`config.mk`:
```
export PLATFORM = asap7
export DESIGN_NAME = lib_voq_input_buffer_flat
export DESIGN_NICKNAME = d
export VERILOG_FILES = /design/src/rtl/lib_voq_input_buffer_if.sv /design/src/rtl/lib_voq_input_buffer.sv /design/src/flat_wrapper.sv
export SDC_FILE = /design/constraint.sdc
export NUM_CORES = 1
export LEC_CHECK = 0
export BUFFER_PORTS_ARGS = -buffer_cell BUFx2_ASAP7_75t_R
export CAP_MARGIN = 5
export CORE_UTILIZATION = 60
export CORNER = BC
export DETAILED_ROUTE_END_ITERATION = 7
export PLACE_DENSITY = 0.77
export SETUP_SLACK_MARGIN = 20.0
export SYNTH_ARGS = -nofsm -noshare
export SYNTH_HDL_FRONTEND = slang
export SYNTH_SLANG_ARGS = --single-unit
```
`constraint.sdc`:
```
# times in ps, capacitances in fF
create_clock -name clk -period 440 [get_ports clk]
set_input_delay 88 -clock clk [delete_from_list [all_inputs] [get_ports clk]]
set_output_delay 88 -clock clk [all_outputs]
set_load 0.5 [all_outputs]
```
`src/rtl/lib_voq_input_buffer_if.sv`:
```
// ---------------------------------------------------------------------------
// lib_voq_input_buffer_if
//
// Bundles the signals between one input's VOQ buffer, its upstream word
// source, and the allocator and crossbar.
//   i_data/i_dest/i_valid : incoming word, its destination output, and a strobe
//   o_ready               : the addressed VOQ has room (combinational)
//   o_request [0:M-1]     : request row to the allocator (bit k = VOQ k non-empty)
//   i_grant   [0:M-1]     : this input's grant row from the allocator
//   o_valid/o_data/o_dest : registered popped word and the VOQ it came from
//   o_error               : registered one-cycle pulse on an illegal grant
// Modports: master = source/allocator side, slave = the buffer.
// ---------------------------------------------------------------------------
interface lib_voq_input_buffer_if #(
  parameter int M     = 4,
  parameter int WIDTH = 32
) ();
  localparam int DW = $clog2(M);

  logic [WIDTH-1:0] i_data;
  logic [DW-1:0]    i_dest;
  logic             i_valid;
  logic             o_ready;
  logic [0:M-1]     o_request;
  logic [0:M-1]     i_grant;
  logic             o_valid;
  logic [WIDTH-1:0] o_data;
  logic [DW-1:0]    o_dest;
  logic             o_error;

  modport master (
    output i_data, i_dest, i_valid, i_grant,
    input  o_ready, o_request, o_valid, o_data, o_dest, o_error
  );

  modport slave (
    input  i_data, i_dest, i_valid, i_grant,
    output o_ready, o_request, o_valid, o_data, o_dest, o_error
  );
endinterface

```
`src/rtl/lib_voq_input_buffer.sv`:
```
// ---------------------------------------------------------------------------
// lib_voq_input_buffer
//
// Per-input virtual output queue buffer. Holds M independent FIFOs (one per
// output) of DEPTH words each, so a stalled output never blocks words queued
// for the other outputs. Drives the allocator request row and pops the
// granted head-of-line word into a register for the crossbar.
//
// Ports:
//   clk   : single clock, all state updates on the rising edge
//   reset : synchronous, active-high; clears pointers, counts and outputs
//   bus   : lib_voq_input_buffer_if.slave (see interface header)
// ---------------------------------------------------------------------------
module lib_voq_input_buffer #(
  parameter int M     = 4,
  parameter int DEPTH = 4,
  parameter int WIDTH = 32
) (
  input  logic                   clk,
  input  logic                   reset,
  lib_voq_input_buffer_if.slave  bus
);
  localparam int DW = $clog2(M);
  localparam int PW = $clog2(DEPTH);
  localparam int CW = $clog2(DEPTH + 1);

  // Shared storage; VOQ k occupies entries {k, ptr}.
  logic [WIDTH-1:0] mem [M*DEPTH];

  logic [PW-1:0]    wr_ptr_reg [M];
  logic [PW-1:0]    rd_ptr_reg [M];
  logic [CW-1:0]    count_reg  [M];
  logic [CW-1:0]    count_next [M];
  logic [0:M-1]     request_reg;

  logic [M-1:0]     push_vec;
  logic [M-1:0]     pop_vec;
  logic [0:M-1]     grant_hit;
  logic             ready;
  logic             push;
  logic             pop_any;
  logic [DW-1:0]    pop_idx;
  logic             error_next;

  logic             valid_reg;
  logic             error_reg;
  logic [WIDTH-1:0] data_reg;
  logic [DW-1:0]    dest_reg;

  // Room is judged on the current count only; a same-cycle pop does not
  // free a slot early.
  assign ready = (count_reg[bus.i_dest] != CW'(DEPTH));
  assign push  = bus.i_valid && ready;

  // Honour the lowest-index granted bit that actually has a request.
  // Grants on empty VOQs and multi-bit grants are flagged as errors.
  always_comb begin
    grant_hit  = bus.i_grant & request_reg;
    pop_any    = 1'b0;
    pop_idx    = '0;
    for (int k = M - 1; k >= 0; k--) begin
      if (grant_hit[k]) begin
        pop_any = 1'b1;
        pop_idx = DW'(k);
      end
    end
    error_next = ($countones(bus.i_grant) > 1) || (|(bus.i_grant & ~request_reg));
  end

  genvar gi;
  generate
    for (gi = 0; gi < M; gi++) begin : g_voq
      assign push_vec[gi]   = push && (bus.i_dest == DW'(gi));
      assign pop_vec[gi]    = pop_any && (pop_idx == DW'(gi));
      // Simultaneous push and pop leaves the count unchanged.
      assign count_next[gi] = count_reg[gi] + CW'(push_vec[gi]) - CW'(pop_vec[gi]);
    end
  endgenerate

  // Per-VOQ pointer/count state. Pointers wrap naturally as DEPTH is a
  // power of two. Request is derived from the next count so it never lags
  // a pop of the last word.
  always_ff @(posedge clk) begin
    if (reset) begin
      for (int k = 0; k < M; k++) begin
        wr_ptr_reg[k] <= '0;
        rd_ptr_reg[k] <= '0;
        count_reg[k]  <= '0;
      end
      request_reg <= '0;
    end else begin
      for (int k = 0; k < M; k++) begin
        if (push_vec[k]) wr_ptr_reg[k] <= wr_ptr_reg[k] + PW'(1);
        if (pop_vec[k])  rd_ptr_reg[k] <= rd_ptr_reg[k] + PW'(1);
        count_reg[k]   <= count_next[k];
        request_reg[k] <= (count_next[k] != '0);
      end
    end
  end

  // Storage write port; contents survive reset, but no write happens in
  // the reset cycle.
  always_ff @(posedge clk) begin
    if (push && !reset) begin
      mem[{bus.i_dest, wr_ptr_reg[bus.i_dest]}] <= bus.i_data;
    end
  end

  // Registered read of the granted head word.
  always_ff @(posedge clk) begin
    if (reset) begin
      valid_reg <= 1'b0;
      error_reg <= 1'b0;
      data_reg  <= '0;
      dest_reg  <= '0;
    end else begin
      valid_reg <= pop_any;
      error_reg <= error_next;
      if (pop_any) begin
        data_reg <= mem[{pop_idx, rd_ptr_reg[pop_idx]}];
        dest_reg <= pop_idx;
      end
    end
  end

  assign bus.o_ready   = ready;
  assign bus.o_request = request_reg;
  assign bus.o_valid   = valid_reg;
  assign bus.o_data    = data_reg;
  assign bus.o_dest    = dest_reg;
  assign bus.o_error   = error_reg;
endmodule
```
`src/flat_wrapper.sv`:
```
// flat-port wrapper written by rule: the top's interface ports become plain ports
module lib_voq_input_buffer_flat 
#(
  parameter int M     = 4,
  parameter int DEPTH = 4,
  parameter int WIDTH = 32
)
  (clk, reset, bus_i_data, bus_i_dest, bus_i_valid, bus_i_grant, bus_o_ready, bus_o_request, bus_o_valid, bus_o_data, bus_o_dest, bus_o_error);
  lib_voq_input_buffer_if #(.M(M), .WIDTH(WIDTH)) bus_i ();
  input  logic clk;
  input  logic reset;
  input wire logic [$bits(bus_i.i_data)-1:0] bus_i_data;
  input wire logic [$bits(bus_i.i_dest)-1:0] bus_i_dest;
  input wire logic [$bits(bus_i.i_valid)-1:0] bus_i_valid;
  input wire logic [$bits(bus_i.i_grant)-1:0] bus_i_grant;
  output wire logic [$bits(bus_i.o_ready)-1:0] bus_o_ready;
  output wire logic [$bits(bus_i.o_request)-1:0] bus_o_request;
  output wire logic [$bits(bus_i.o_valid)-1:0] bus_o_valid;
  output wire logic [$bits(bus_i.o_data)-1:0] bus_o_data;
  output wire logic [$bits(bus_i.o_dest)-1:0] bus_o_dest;
  output wire logic [$bits(bus_i.o_error)-1:0] bus_o_error;
  assign bus_i.i_data = bus_i_data;
  assign bus_i.i_dest = bus_i_dest;
  assign bus_i.i_valid = bus_i_valid;
  assign bus_i.i_grant = bus_i_grant;
  assign bus_o_ready = bus_i.o_ready;
  assign bus_o_request = bus_i.o_request;
  assign bus_o_valid = bus_i.o_valid;
  assign bus_o_data = bus_i.o_data;
  assign bus_o_dest = bus_i.o_dest;
  assign bus_o_error = bus_i.o_error;
  lib_voq_input_buffer #(.M(M), .DEPTH(DEPTH), .WIDTH(WIDTH)) u_core (.clk(clk), .reset(reset), .bus(bus_i));
endmodule
```
# Word-level counts from Yosys, hierarchy flattened
# Memory sizes are Yosys's and may differ from the RTL's. A register that Yosys moved wholly into a read port is not among the register bits.
# Cells that the tools add are included.
dict set report op_classes {
  n_addsub 19
  n_mul 0
  n_div 0
  order_cmp 1
  eq_ne 7
  n_shift 0
  muxes 49
  bitwise_logic 15
  reduce_logical 19
}
# operator n
set ops {}
lappend ops {{two-way mux 1 bit} 33}
lappend ops {{adder 32 bit} 1}
lappend ops {{greater-than comparator 32 x 2 -> 1 bit (second input constant)} 1}
lappend ops {{two-way mux 2 bit} 12}
lappend ops {{adder 2 x 1 -> 2 bit (second input constant)} 8}
lappend ops {{adder 3 x 1 -> 3 bit} 4}
lappend ops {{two-way mux 3 bit} 4}
lappend ops {{OR 1 bit} 12}
lappend ops {{nonzero test 3 bit} 4}
lappend ops {{subtractor 3 x 1 -> 3 bit} 4}
lappend ops {{logical AND 1 bit} 10}
lappend ops {{AND 4 bit} 2}
lappend ops {{equality test 2 bit (second input constant)} 4}
lappend ops {{adder 1 x 1 -> 2 bit} 2}
lappend ops {{equality test 2 x 1 -> 1 bit (second input constant)} 2}
lappend ops {{zero test 2 bit} 2}
lappend ops {{inverter 4 bit} 1}
lappend ops {{OR reduction 4 bit} 1}
lappend ops {{!= test 3 bit (second input constant)} 1}
lappend ops {{zero test 1 bit} 1}
lappend ops {{logical OR 1 bit} 1}
dict set report totals {
  reg_bits 8
  latchBits 0
  ram_bits 540
  romBits 0
  input_bits 41
  output_inout_bits 41
  word_cells 118
  mem_count 4
}
# name words word_bits rd rd_clocked_by_memory_dff write_ports line
set memory_table {}
lappend memory_table {u_core.mem 16 32 1 1 1 lib_voq_input_buffer.sv:28} ;# logic [WIDTH-1:0] mem [M*DEPTH];
lappend memory_table {u_core.count_reg 4 3 5 0 4 lib_voq_input_buffer.sv:32} ;# logic [CW-1:0] count_reg [M];
lappend memory_table {u_core.rd_ptr_reg 4 2 5 0 4 lib_voq_input_buffer.sv:31} ;# logic [PW-1:0] rd_ptr_reg [M];
lappend memory_table {u_core.wr_ptr_reg 4 2 5 0 4 lib_voq_input_buffer.sv:30} ;# logic [PW-1:0] wr_ptr_reg [M];

# Longest topological paths before layout
# Gate-level depths: netlist of the first run.
dict set report depth {
  depth_word 11
  depth_mapped 13
  mapped_depth_nobuf 11
}

# Worst setup path after synthesis of the first run
# No wires, ideal clock.
dict set report synth_timing {
  path_type {input -> register}
  start {in bus_i_dest[0]}
  end {reg u_core.request_reg (netlist bit u_core.bus.o_request[2])}
  setup_time_ps 8.9
  t_arrival_ps 321.0
  required_ps 431.1
  slack_ps 110.1
  stages 13
  n_path_buf 2
  cell_sequence {BUFx3 > INVx3 > AND3x1 > NOR2x1 > OA211x2 > BUFx3 > AND2x4 > NAND2x1 > FAx1 > XOR2x2 > XNOR2x2 > AND2x2 > OR3x1}
}
dict set report synth_between {
  elab_chain_len 7
}
# item line
set synth_rtl {}
lappend synth_rtl {{from (decl)} flat_wrapper.sv:13} ;# input wire logic [$bits(bus_i.i_dest)-1:0] bus_i_dest;
lappend synth_rtl {{memory (4 x 3 bit)} n/a}
lappend synth_rtl {{!= test 3 bit} lib_voq_input_buffer.sv:52} ;# assign ready = (count_reg[bus.i_dest] != CW'(DEPTH));
lappend synth_rtl {{logical AND 1 bit} lib_voq_input_buffer.sv:53} ;# assign push = bus.i_valid && ready;
lappend synth_rtl {{logical AND 1 bit *} lib_voq_input_buffer.sv:73} ;# assign push_vec[gi] = push && (bus.i_dest == DW'(gi));
lappend synth_rtl {{adder 3 x 1 -> 3 bit *} lib_voq_input_buffer.sv:76} ;# assign count_next[gi] = count_reg[gi] + CW'(push_vec[gi]) - CW'(pop_vec[gi]);
lappend synth_rtl {{subtractor 3 x 1 -> 3 bit *} lib_voq_input_buffer.sv:76}
lappend synth_rtl {{nonzero test 3 bit *} lib_voq_input_buffer.sv:96} ;# request_reg[k] <= (count_next[k] != '0);
lappend synth_rtl {{to (signal, indexed assignment)} lib_voq_input_buffer.sv:96}
lappend synth_rtl {{to (decl)} lib_voq_input_buffer.sv:34} ;# logic [0:M-1] request_reg;
# Every way passes the cells marked *; elsewhere a longest branch is shown, timed or not.
# A chain may end at the register's enable or synchronous reset.

# Worst setup path in the final report of the first run
dict set report layout_timing {
  start {reg u_core.request_reg (netlist bit u_core.bus.o_request[2])}
  end {reg u_core.data_reg[19] (netlist: u_core.bus.o_data[19]), read port of u_core.mem}
}
dict set report layout_between {
  elab_chain_len 5
}
# item line
set layout_rtl {}
lappend layout_rtl {{AND 4 bit *} lib_voq_input_buffer.sv:58} ;# grant_hit = bus.i_grant & request_reg;
lappend layout_rtl {{two-way mux 2 bit (3 in series)} lib_voq_input_buffer.sv:62} ;# if (grant_hit[k]) begin
lappend layout_rtl {{memory (4 x 2 bit)} n/a}
lappend layout_rtl {{to (decl)} lib_voq_input_buffer.sv:47} ;# logic [WIDTH-1:0] data_reg;
# Marks and branches as above.

==> summary.txt, run 1 <==
Critical path
  – Crit Path Class: register to register
  – Kind of start point of the critical path: register
  – Crit. Startpoint: u_core.bus.o_request[2]$_SDFF_PP0_
  – Worst reg2reg path depth: 9
  – Kind of end point of the critical path: register
  – RR Endpoint: u_core.bus.o_data[19]$_SDFFE_PP0P_
  – Worst EP required: between 500 and 600 ps
  – Reg-to-reg critical path startpoint: u_core.bus.o_request[2]$_SDFF_PP0_
  – Critical path destination: u_core.bus.o_data[19]$_SDFFE_PP0P_
  – Arrival time at the worst endpoint: roughly 430 ps
  – Largest driver fanout on the critical path: 46
  – Worst reg2reg setup slack: approximately 75 ps

Final layout
  – Number of nets in the finished design: 2894
  – Antenna cells: 0
  – Cell area after layout: 410 um^2
  – Flip-flop count of the largest register, all copies and words added: 512
  – Relative area change from synthesis to final layout: 3.61%
  – Fraction of final layout cells with drive strength greater than 1: 0.253
  – Final standard cell utilization of the core: 0.631

STA
  – Setup-violating endpoint count in the final report: 0
  – Hold_ws: 26.6 ps
  – Clock Skews: around 10 ps
  – Total count of hold-check failures in the final report: 0
  – Worst-Margin Slew: 166 ps
  – Fin crit share: 0.829
  – Number of pins with negative max-slew slack in the final report: 0
  – Highest attainable clock frequency: approximately 2700 MHz
  – Headroom to the max-slew limit: 0.480
  – Tmin final: roughly 360 ps
  – Unrepaired setup endpoints after global routing: false
  – Aggregate negative setup slack: 0 ps

CTS
  – CTS Hold Bufs: 0
  – Deepest clock path buffer count: 3
  – Worst skew pair latency: approximately 80 ps
  – Total clock buffers created by CTS: 30
  – Clock-pin slew on the worst setup and hold paths: roughly 14 ps
  – Clock tree from TritonCTS: done
  – Sinks on Clock Net: a little under 600
  – Count of H-tree levels built during CTS: 1
  – Buffer type at the clock tree root: BUFx8
  – # Post-CTS Setup Buffers: 0
  – Gates resized, CTS repair: 0

Global routing
  – Global-route wire length before repair: roughly 14000 um
  – GRT Residual Overflow: 0
  – Via count of the first global-routing pass: 24124
  – Pin count of the biggest net entering global routing: 104
  – Global router's overall resource usage: 0.138

Floorplan
  – Number of top-level pins: 82
  – Row Count: 94
  – Area inside the core boundary: roughly 650 um^2
  – Floorplan die height: approximately 28 um
  – Die span in x: between 20 and 30 um
  – Total Die Area: about 770 um^2
  – Initial core utilization: 0.609

Logic synthesis
  – Most frequently used cell type in the post-synthesis netlist: DFFHQNx1
  – Share of synthesized area occupied by flip-flops and latches: 0.428
  – FF+latch count, synth: 580
  – Mapped Avg Cell Area: approximately 0.13 um^2
  – Distinct cell type count after synthesis: 43
  – Adder and majority gate portion of the synthesized area: 0.00155
  – List of most frequent post-synthesis cells: DFFHQNx1 (580), AO21x1 (437), NOR2x1 (395)
  – Post-synthesis compound-gate area fraction: 0.254
  – Number of instances in the synthesized netlist: ~2900
  – Synthesized-area fraction occupied by xor and xnor cells: 0.00973
  – Number of nets produced by synthesis: 2981
  – Combinational family with the most area after synthesis: compound AO/OA/AOI/OAI gates
  – Largest area contributor in the synthesized netlist: DFFHQNx1
  – Synthesized-area fraction occupied by and/or/nand/nor cells: 0.240
  – Cell area after synthesis: 396 um^2
  – Synth top area share: 0.428
  – Leading register cell type out of synthesis: DFFHQNx1
  – Async set-reset flop share out of synthesis: 0
  – Area contributors post-synth: DFFHQNx1 (43%), AO21x1 (9.7%), NOR2x1 (8.7%), OA21x2 (4.7%), BUFx2 (3.8%)
  – Warning count from the yosys run: 1

Hold path
  – Worst min path class: primary input to register

Pwr
  – Power Dens Cells: between 20000 and 25000 nW/um^2
  – Worst-case vdd ir drop: 8.32 mV
  – LEAKAGE: 261 nW
  – Post-route total power: approximately 8.3 mW

Routing
  – Detailed Routing Iterations Pass 1: 4
  – Avg WL per Cell: 2.93 um
  – Aggregate routed wire length: 9110 um
  – Via count: roughly 27000
  – Remaining design rule violation count: 0
  – Final antenna-violating net count: 0
  – Average via count per standard cell: about 8.7
  – Detailed router's first-iteration violation count: 650

Status
  – Result of the run: completed

Placement
  – Hpwl dp: 5660 um
  – Buffers added on ports: 81
  – Routability Congestion: 0.579
  – Placed standard-cell area: between 300 and 400 um^2

Job
  – Number of maximum-capacitance violations: 0
==> cells by family (layout without fill, tap and decap cells) <==
group / Yosys count / in the layout
xor gates and xnor gates: 24 / 24
and+or+nand+nor: 1044 / 1044
buffers and inverters: 361 / 296
AOI/OAI and AO/OA: 925 / 925
adders and majority gates: 3 / 3
DFF: 580 / 580
==> layer usage <==
layer,global-route usage,vias up,routed length [um]
M7,0,-,0
M6,0,0,0
M5,0.0188,2,180
M4,0.0381,189,1180
M3,0.292,1871,4530
M2,0.322,15003,3230
M1,-,9997,-
==> worst max-delay path: stages (launching register included) <==
cell	delay, ps
DFFHQNx1	53
INVx4	14
AO211x2	30
AOI221x1	24
OR3x4	57
BUFx6f	29
AO32x1	40
OA211x2	24
OAI22x1	11
OA31x2	24
==> per-stage QoR <==
| stage | instances | setup slack [ps] |
|---|---|---|
| final | 3108 | 75.3 |
| after global routing | 3108 | 84.1 |
| after CTS | 3108 | 100 |
| after detailed placement | 3054 | 48.2 |
| after global placement | 3054 | 51.4 |
| after floorplan | 2937 | 110 |
==> how the worst min path moves through the flow <==
stage,startpoint,end,slack (ps),cells past startpoint
after global placement,u_core.mem[14][4]$_DFFE_PP_,u_core.mem[14][4]$_DFFE_PP_,44,2
after CTS,reset,u_core.rd_ptr_reg[2][0]$_SDFFCE_PN0P_,21,2
final,reset,u_core.rd_ptr_reg[2][0]$_SDFFCE_PN0P_,27,2
after floorplan,u_core.mem[14][10]$_DFFE_PP_,u_core.mem[14][10]$_DFFE_PP_,43,2
after global routing,reset,u_core.rd_ptr_reg[2][0]$_SDFFCE_PN0P_,24,2
after detailed placement,u_core.mem[14][13]$_DFFE_PP_,u_core.mem[14][13]$_DFFE_PP_,44,2
==> layout make-up <==
type | instances | area (um^2)
timing repair buffer | 167 | 16.3
clock buffer | 45 | 12.7
inverter | 75 | 3.48
sequential | 580 | 169
fill | 3243 | 240
tap | 236 | 6.88
multi-input combinational | 1996 | 200
clock inverter | 9 | 1.05
==> report_power, final <==
group | internal, mW | switching (mW)
sequential | 3.10 | 0.441
clock | 0.835 | 0.723
combinational | 1.75 | 1.47
total | 5.68 | 2.64
==> placed cells by master, fill, tap and decap left out, types with 28 or more instances in the layout <==
cell type / instances
OR3x1: 101
AND3x1: 81
AOI211x1: 54
OR2x2: 33
OA211x2: 84
OR4x1: 75
AO32x1: 56
AOI21x1: 31
NAND2x1: 158
AND4x1: 54
OA21x2: 182
OA31x2: 33
BUFx2: 84
BUFx6f: 44
BUFx3: 41
AO21x1: 437
INVx1: 67
DFFHQNx1: 580
AND2x2: 114
NOR2x1: 395
BUFx16f: 28
Note: power is estimated with default switching activity, not from simulation.
==> inputs of run 2 (changes only) <==
--- a/config.mk
+++ b/config.mk
@@ -7,10 +7,10 @@
 export LEC_CHECK = 0
 export BUFFER_PORTS_ARGS = -buffer_cell BUFx2_ASAP7_75t_R
 export CAP_MARGIN = 5
-export CORE_UTILIZATION = 60
+export CORE_UTILIZATION = 56
 export CORNER = BC
 export DETAILED_ROUTE_END_ITERATION = 7
-export PLACE_DENSITY = 0.77
+export PLACE_DENSITY = 0.76
 export SETUP_SLACK_MARGIN = 20.0
 export SYNTH_ARGS = -nofsm -noshare
 export SYNTH_HDL_FRONTEND = slang
==> constraint.sdc (replaced) <==
# times in ps, capacitances in fF
create_clock -name clk -period 320 [get_ports clk]
set_input_delay 64 -clock clk [delete_from_list [all_inputs] [get_ports clk]]
set_output_delay 64 -clock clk [all_outputs]
set_load 0.5 [all_outputs]
==> run 2 against run 1 <==
Setup slack got worse by 53 ps; global-route usage decreased by 0.64 points; design area increased by 3.1%; critical path depth unchanged; register-to-register slack got worse by 53 ps; die area increased by 6.6%; non-clock buffer count increased by 109; power increased by 42%; clock-buffer cell count decreased by 2; sequential share of layout area decreased by 1.2 points; critical endpoint is now u_core.bus.o_data[11]$_SDFFE_PP0P_.
==> summary.txt, run 2 (synthesized netlist as in run 1, its figures left out) <==
Status
  – Result of the run: completed

Routing
  – Total length of routed M3 wires: 4570 um (+1.0%)
  – Detailed Routing Iterations Pass 1: 5 (+1)
  – Highest metal layer used by the detailed router: M5
  – Detailed router's first-iteration violation count: 661 (+1.7%)
  – Average via count per standard cell: 8.50 (-2.4%)
  – Avg WL per Cell: 2.88 um (-1.9%)
  – DRT M2 WL: 3290 um (+1.8%)
  – Via count: 27426 (+1.3%)
  – Remaining design rule violation count: 0 (unchanged)
  – Sum of M4 wire segment lengths after detailed routing: 1260 um (+6.9%)
  – Aggregate routed wire length: 9280 um (+1.8%)
  – Final antenna-violating net count: 0 (unchanged)

Critical path
  – Kind of start point of the critical path: register
  – Crit. Startpoint: u_core.bus.o_request[0]$_SDFF_PP0_
  – Reg-to-reg critical path startpoint: u_core.bus.o_request[0]$_SDFF_PP0_
  – Worst EP required: 386 ps (-121 ps)
  – Kind of end point of the critical path: register
  – Arrival time at the worst endpoint: 363 ps (-68 ps)
  – Crit Path Class: register to register
  – Largest driver fanout on the critical path: 36 (-22%)

Final layout
  – Flip-flop count of the largest register, all copies and words added: 512 (unchanged)
  – Area of all sequential standard cells: 169 um^2 (about the same)
  – Fraction of final layout cells with drive strength greater than 1: 0.282 (+0.0286)
  – Final standard cell count with taps included and fillers excluded: 3227 (+3.8%)
  – Final standard cell utilization of the core: 0.602 (-0.0285)
  – Leading cell type in the layout, fill and taps excluded: DFFHQNx1
  – Number of nets in the finished design: 3003 (+3.8%)
  – Antenna cells: 0 (unchanged)
  – Cell area after layout: 423 um^2 (+3.1%)
  – Area used by multi-input combinational logic: 201 um^2 (+0.14%)
  – Relative area change from synthesis to final layout: 6.84%
  – Most frequent cells in the layout: DFFHQNx1 (578), AO21x1 (437), NOR2x1 (394)
  – Layout fillers: 3420 (+5.5%)

STA
  – Fin crit share: 0.929 (+0.100)
  – Clock Skews: 10.8 ps (+0.538 ps)
  – Final critical-path setup slack: 22.7 ps (-52.7 ps)
  – Number of pins with negative max-slew slack in the final report: 0 (unchanged)
  – Hold_ws: 12.3 ps (-14.3 ps)
  – Worst-Margin Slew: 164 ps (-2.23 ps)
  – Setup-violating endpoint count in the final report: 0 (unchanged)
  – Highest attainable clock frequency: 3360 MHz (+23%)
  – Unrepaired setup endpoints after global routing: false
  – Headroom to the max-slew limit: 0.487 (+0.00696)
  – Tmin final: 297 ps (-67.3 ps)
  – Aggregate negative setup slack: 0 ps (unchanged)
  – Total count of hold-check failures in the final report: 0 (unchanged)

Floorplan
  – Initial core utilization: 0.564 (-0.0451)
  – Number of top-level pins: 82 (unchanged)
  – Floorplan die height: 28.6 um (+3.3%)
  – Total Die Area: 817 um^2 (+6.6%)
  – Row Count: 98 (+4.3%)
  – Area inside the core boundary: 702 um^2 (+8.0%)
  – Die span in x: 28.6 um (+3.3%)

Pwr
  – Worst-case vdd ir drop: 9.33 mV (+12%)
  – Post-route total power: 11.8 mW (+42%)
  – LEAKAGE: 276 nW (+5.9%)
  – Power Dens Cells: 27900 nW/um^2 (+38%)

CTS
  – Sinks on Clock Net: 580 (unchanged)
  – Clock-pin slew on the worst setup and hold paths: 17 ps (+3 ps)
  – Total clock buffers created by CTS: 29 (-3.3%)
  – Count of H-tree levels built during CTS: 1 (unchanged)
  – Worst skew pair latency: 79 ps (-2 ps)
  – Deepest clock path buffer count: 3 (unchanged)
  – Buffer type at the clock tree root: BUFx8
  – Clock tree from TritonCTS: done

Global routing
  – GRT Residual Overflow: 0 (unchanged)
  – Pin count of the biggest net entering global routing: 60 (-42%)
  – Via count of the first global-routing pass: 24595 (+2.0%)
  – Global router's overall resource usage: 0.132 (-0.00639)
  – Global-route wire length before repair: 14000 um (+2.7%)

Placement
  – Placement-stage worst setup slack: -6.22 ps (-54.4 ps)
  – Number of placed instances, taps included: 3165 (+3.6%)
  – Routability Congestion: 0.582 (+0.50%)
  – Buffers added on ports: 81 (unchanged)
  – Placed standard-cell area: 407 um^2 (+2.7%)
  – Hpwl dp: 6100 um (+7.9%)

Job
  – Number of maximum-capacitance violations: 0 (unchanged)

Hold path
  – Origin of the worst min-delay path: bus_i_data[19]
  – Worst min path class: primary input to register
## run 2: repair_timing
item / in CTS / in global routing
gates cloned: 0 / 1
setup endpoints to repair: 6 / 27
setup buffers: 0 / 7
pin swaps: 0 / 4
endpoints found under the hold margin: 1 / 0
hold buffers: 1 / 0
resized for setup: 1 / 5
## run 2: report_power, final
group	leakage [nW]	total [mW]	internal, mW	switching, mW
logic	179	4.70	2.60	2.10
registers	82.8	4.86	4.26	0.604
clock network	14.2	2.23	1.23	0.998
## run 2: worst max-delay path, stage by stage (launching register included)
cell      delay, ps
DFFHQNx2         46
INVx3            13
AO22x2           31
OR3x2            31
BUFx6f           20
BUFx6f           24
AO32x1           31
OA211x2          24
OAI22x1          11
OA31x2           24
## run 2: final cells by class
cell class	instances	share of cell area
Multi-Input combinational cell	1997	0.475
Sequential cell	580	0.400
Timing Repair Buffer	276	0.0656
Clock buffer	43	0.0316
Tap cell	246	0.0170
Inverter	75	0.00828
Clock inverter	10	0.00269
## run 2: worst paths after layout
check | end | slack [ps] | cells past startpoint
max | u_core.bus.o_data[11]$_SDFFE_PP0P_ | 23 | 9
min | u_core.mem[1][19]$_DFFE_PP_ | 12 | 2
max reg2reg | u_core.bus.o_data[11]$_SDFFE_PP0P_ | 23 | 9
min reg2reg | u_core.mem[14][30]$_DFFE_PP_ | 44 | 2
## run 2: layer usage
layer | track usage | vias up
M6 | 0 | 0
M2 | 0.315 | 15127
M4 | 0.0342 | 185
M5 | 0.0157 | 0
M1 | - | 10217
M7 | 0 | -
M3 | 0.275 | 1897
==> inputs of run 3 (changes only) <==
--- a/config.mk
+++ b/config.mk
@@ -7,10 +7,10 @@
 export LEC_CHECK = 0
 export BUFFER_PORTS_ARGS = -buffer_cell BUFx2_ASAP7_75t_R
 export CAP_MARGIN = 5
-export CORE_UTILIZATION = 56
+export CORE_UTILIZATION = 35
 export CORNER = BC
 export DETAILED_ROUTE_END_ITERATION = 7
-export PLACE_DENSITY = 0.76
+export PLACE_DENSITY = 0.52
 export SETUP_SLACK_MARGIN = 20.0
 export SYNTH_ARGS = -nofsm -noshare
 export SYNTH_HDL_FRONTEND = slang
==> run 3 against run 2 <==
Clock-buffer cell count rose by 2; combinational power grew 3%; sequential share of layout area fell by 0.52 points; largest power group unchanged; highest routed layer unchanged.
==> summary.txt, run 3 (synthesized netlist as in run 1, its figures left out) <==
CTS
  – Buffer type at the clock tree root: BUFx8
  – Clock-pin slew on the worst setup and hold paths: 17 ps (about the same)
  – Count of H-tree levels built during CTS: 1 (unchanged)
  – Clock tree from TritonCTS: done
  – Worst skew pair latency: 83 ps (+5 ps)
  – Sinks on Clock Net: 580 (unchanged)
  – Deepest clock path buffer count: 3 (unchanged)
  – Total clock buffers created by CTS: 31 (+6.9%)

Pwr
  – Clock share of power: 0.176 (-0.013)
  – Worst-case vdd ir drop: 7.60 mV (-19%)
  – LEAKAGE: 282 nW (+2.3%)
  – Sequential cell fraction of total power: 0.412 (about the same)
  – Logic pwr share: 0.412 (+0.013)
  – NetSw: 3.78 mW (+2.0%)
  – Power Dens Cells: 27500 nW/um^2 (-1.3%)
  – Share of total power consumed by net switching: 0.320 (+0.00625)
  – Internal cell power: 8.01 mW (-0.94%)
  – Post-route total power: 11.8 mW (about the same)

Routing
  – Avg WL per Cell: 3.18 um (+10%)
  – Remaining design rule violation count: 0 (unchanged)
  – Detailed Routing Iterations Pass 1: 4 (-1)
  – Final antenna-violating net count: 0 (unchanged)
  – Aggregate routed wire length: 10500 um (+14%)
  – Average via count per standard cell: 8.30 (-2.4%)
  – Detailed router's first-iteration violation count: 632 (-4.4%)
  – Via count: 27535 (+0.40%)

STA
  – Tmin final: 308 ps (+10.5 ps)
  – Total count of hold-check failures in the final report: 0 (unchanged)
  – Unrepaired setup endpoints after global routing: true
  – Headroom to the max-slew limit: 0.421 (-0.0660)
  – Fin crit share: 0.962 (+0.0329)
  – Number of pins with negative max-slew slack in the final report: 0 (unchanged)
  – Worst-Margin Slew: 185 ps (+21.1 ps)
  – Clock Skews: 12.8 ps (+2.01 ps)
  – Highest attainable clock frequency: 3250 MHz (-3.4%)
  – Final critical-path setup slack: 12.1 ps (-10.5 ps)
  – Setup-violating endpoint count in the final report: 0 (unchanged)
  – Hold_ws: 10.9 ps (-1.41 ps)

Final layout
  – Most frequent cells in the layout: DFFHQNx1 (579), AO21x1 (436), NOR2x1 (395)
  – Area of all sequential standard cells: 169 um^2 (about the same)
  – Fraction of final layout cells with drive strength greater than 1: 0.288 (+0.00621)
  – Flip-flop count of the largest register, all copies and words added: 512 (unchanged)
  – Relative area change from synthesis to final layout: 8.24%
  – Antenna cells: 0 (unchanged)
  – Leading cell type in the layout, fill and taps excluded: DFFHQNx1
  – Area used by multi-input combinational logic: 200 um^2 (about the same)
  – Number of nets in the finished design: 3029 (+0.87%)
  – Layout fillers: 5180 (+51%)

Critical path
  – Kind of end point of the critical path: register
  – Kind of start point of the critical path: register
  – Worst EP required: 388 ps (+2 ps)
  – Worst reg2reg setup slack: 12 ps (-11 ps)
  – Crit Path Class: register to register
  – Reg-to-reg critical path startpoint: u_core.bus.o_request[2]$_SDFF_PP0_
  – Arrival time at the worst endpoint: 376 ps (+13 ps)
  – RR Endpoint: u_core.bus.o_data[7]$_SDFFE_PP0P_
  – Largest driver fanout on the critical path: 18 (-50%)
  – Worst reg2reg path depth: 11 (+2)

Status
  – Result of the run: completed

Placement
  – Buffers added on ports: 81 (unchanged)
  – Routability Congestion: 0.566 (-2.9%)
  – Hpwl dp: 6840 um (+12%)
  – Placement-stage worst setup slack: -12.4 ps (-6.16 ps)

Job
  – Number of maximum-capacitance violations: 0 (unchanged)

Global routing
  – Global-route wire length before repair: 15000 um (+7.3%)
  – Global router's overall resource usage: 0.0949 (-0.0370)
  – GRT Residual Overflow: 0 (unchanged)
  – Pin count of the biggest net entering global routing: 60 (unchanged)
  – Via count of the first global-routing pass: 24086 (-2.1%)

Floorplan
  – Initial core utilization: 0.352 (-0.212)
  – Area inside the core boundary: 1120 um^2 (+60%)
  – Floorplan die height: 35.6 um (+25%)
  – Die span in x: 35.6 um (+25%)
  – Total Die Area: 1270 um^2 (+55%)
  – Row Count: 124 (+27%)
  – Number of top-level pins: 82 (unchanged)

Hold path
  – Worst min path class: primary input to register
  – Hold Path Cell Cnt: 2 (unchanged)
  – Sink of the worst hold path: u_core.mem[10][19]$_DFFE_PP_
  – Origin of the worst min-delay path: bus_i_data[19]
[run 3: changes by cell type in the layout (fill, tap and decap cells not counted), moves of 2 or more]
cell,before,now
BUFx3,116,121
BUFx12f,0,17
BUFx12,8,2
INVx5,4,2
BUFx24,7,3
BUFx2,82,87
BUFx4,0,2
BUFx16f,26,28
BUFx6f,75,68
BUFx4f,2,14
[run 3: worst max path at each step]
| stage | start | end | slack (ps) |
|---|---|---|---|
| 2_1_floorplan | bus_i_dest[0] | u_core.bus.o_request[2]$_SDFF_PP0_ | 20 |
| 3_3_place_gp | bus_i_grant[0] | u_core.bus.o_data[5]$_SDFFE_PP0P_ | -12 |
| 3_5_place_dp | bus_i_grant[0] | u_core.bus.o_data[5]$_SDFFE_PP0P_ | -12 |
| 4_1_cts | u_core.bus.o_request[1]$_SDFF_PP0_ | u_core.bus.o_data[9]$_SDFFE_PP0P_ | 17 |
| 5_1_grt | u_core.bus.o_request[2]$_SDFF_PP0_ | u_core.bus.o_data[6]$_SDFFE_PP0P_ | 5 |
| 6_report | u_core.bus.o_request[2]$_SDFF_PP0_ | u_core.bus.o_data[7]$_SDFFE_PP0P_ | 12 |
[run 3: routing by layer]
metal / vias to the layer above / GRT usage / wire length, um
M6: 0 / 0 / 0
M3: 1377 / 0.198 / 5140
M1: 10268 / - / -
M5: 0 / 0.0129 / 184
M7: - / 0 / 0
M4: 159 / 0.0232 / 905
M2: 15731 / 0.225 / 4310
[run 3: cell type report]
type | count | area share
multi-input combinational | 1996 | 0.468
sequential | 580 | 0.395
timing repair buffer | 301 | 0.0767
clock buffer | 45 | 0.0276
tap | 311 | 0.0212
inverter | 75 | 0.00817
clock inverter | 10 | 0.00324
[run 3: through the flow]
stage	util	cells	cell area (um^2)	setup TNS [ps]
4_1_cts	0.377	3294	424	0
3_3_place_gp	0.363	3226	408	-155
5_1_grt	0.381	3318	428	0
3_5_place_dp	0.363	3226	408	-175
6_report	0.381	3318	428	0
2_1_floorplan	-	2937	396	0
[run 3: timing repair]
| action | in CTS | in global routing |
|---|---|---|
| endpoints found under the setup margin | 32 | 32 |
| hold endpoints to repair | 4 | 0 |
| resized for setup | 22 | 46 |
| hold buffers | 1 | 0 |
| setup buffers | 11 | 15 |
| cloned | 1 | 9 |
| pin swaps | 2 | 32 |
[run 3: power by group through the flow]
stage	clock network (mW)	registers [mW]	logic [mW]
5_1_grt	2.17	4.90	5.05
3_3_place_gp	0	4.96	4.60
2_1_floorplan	0	4.89	3.94
4_1_cts	2.10	4.86	4.71
3_5_place_dp	0	4.96	4.62
6_report	2.08	4.86	4.85
[run 3: worst max-delay path, stage by stage, from the launching register on]
cell      delay (ps)
DFFHQNx1          49
INVx4             10
AO211x2           21
AO32x1            26
OR3x4             38
BUFx6f            17
BUFx12f           17
BUFx3             25
AO32x1            26
AO21x1            18
AOI21x1            9
OA31x2            23
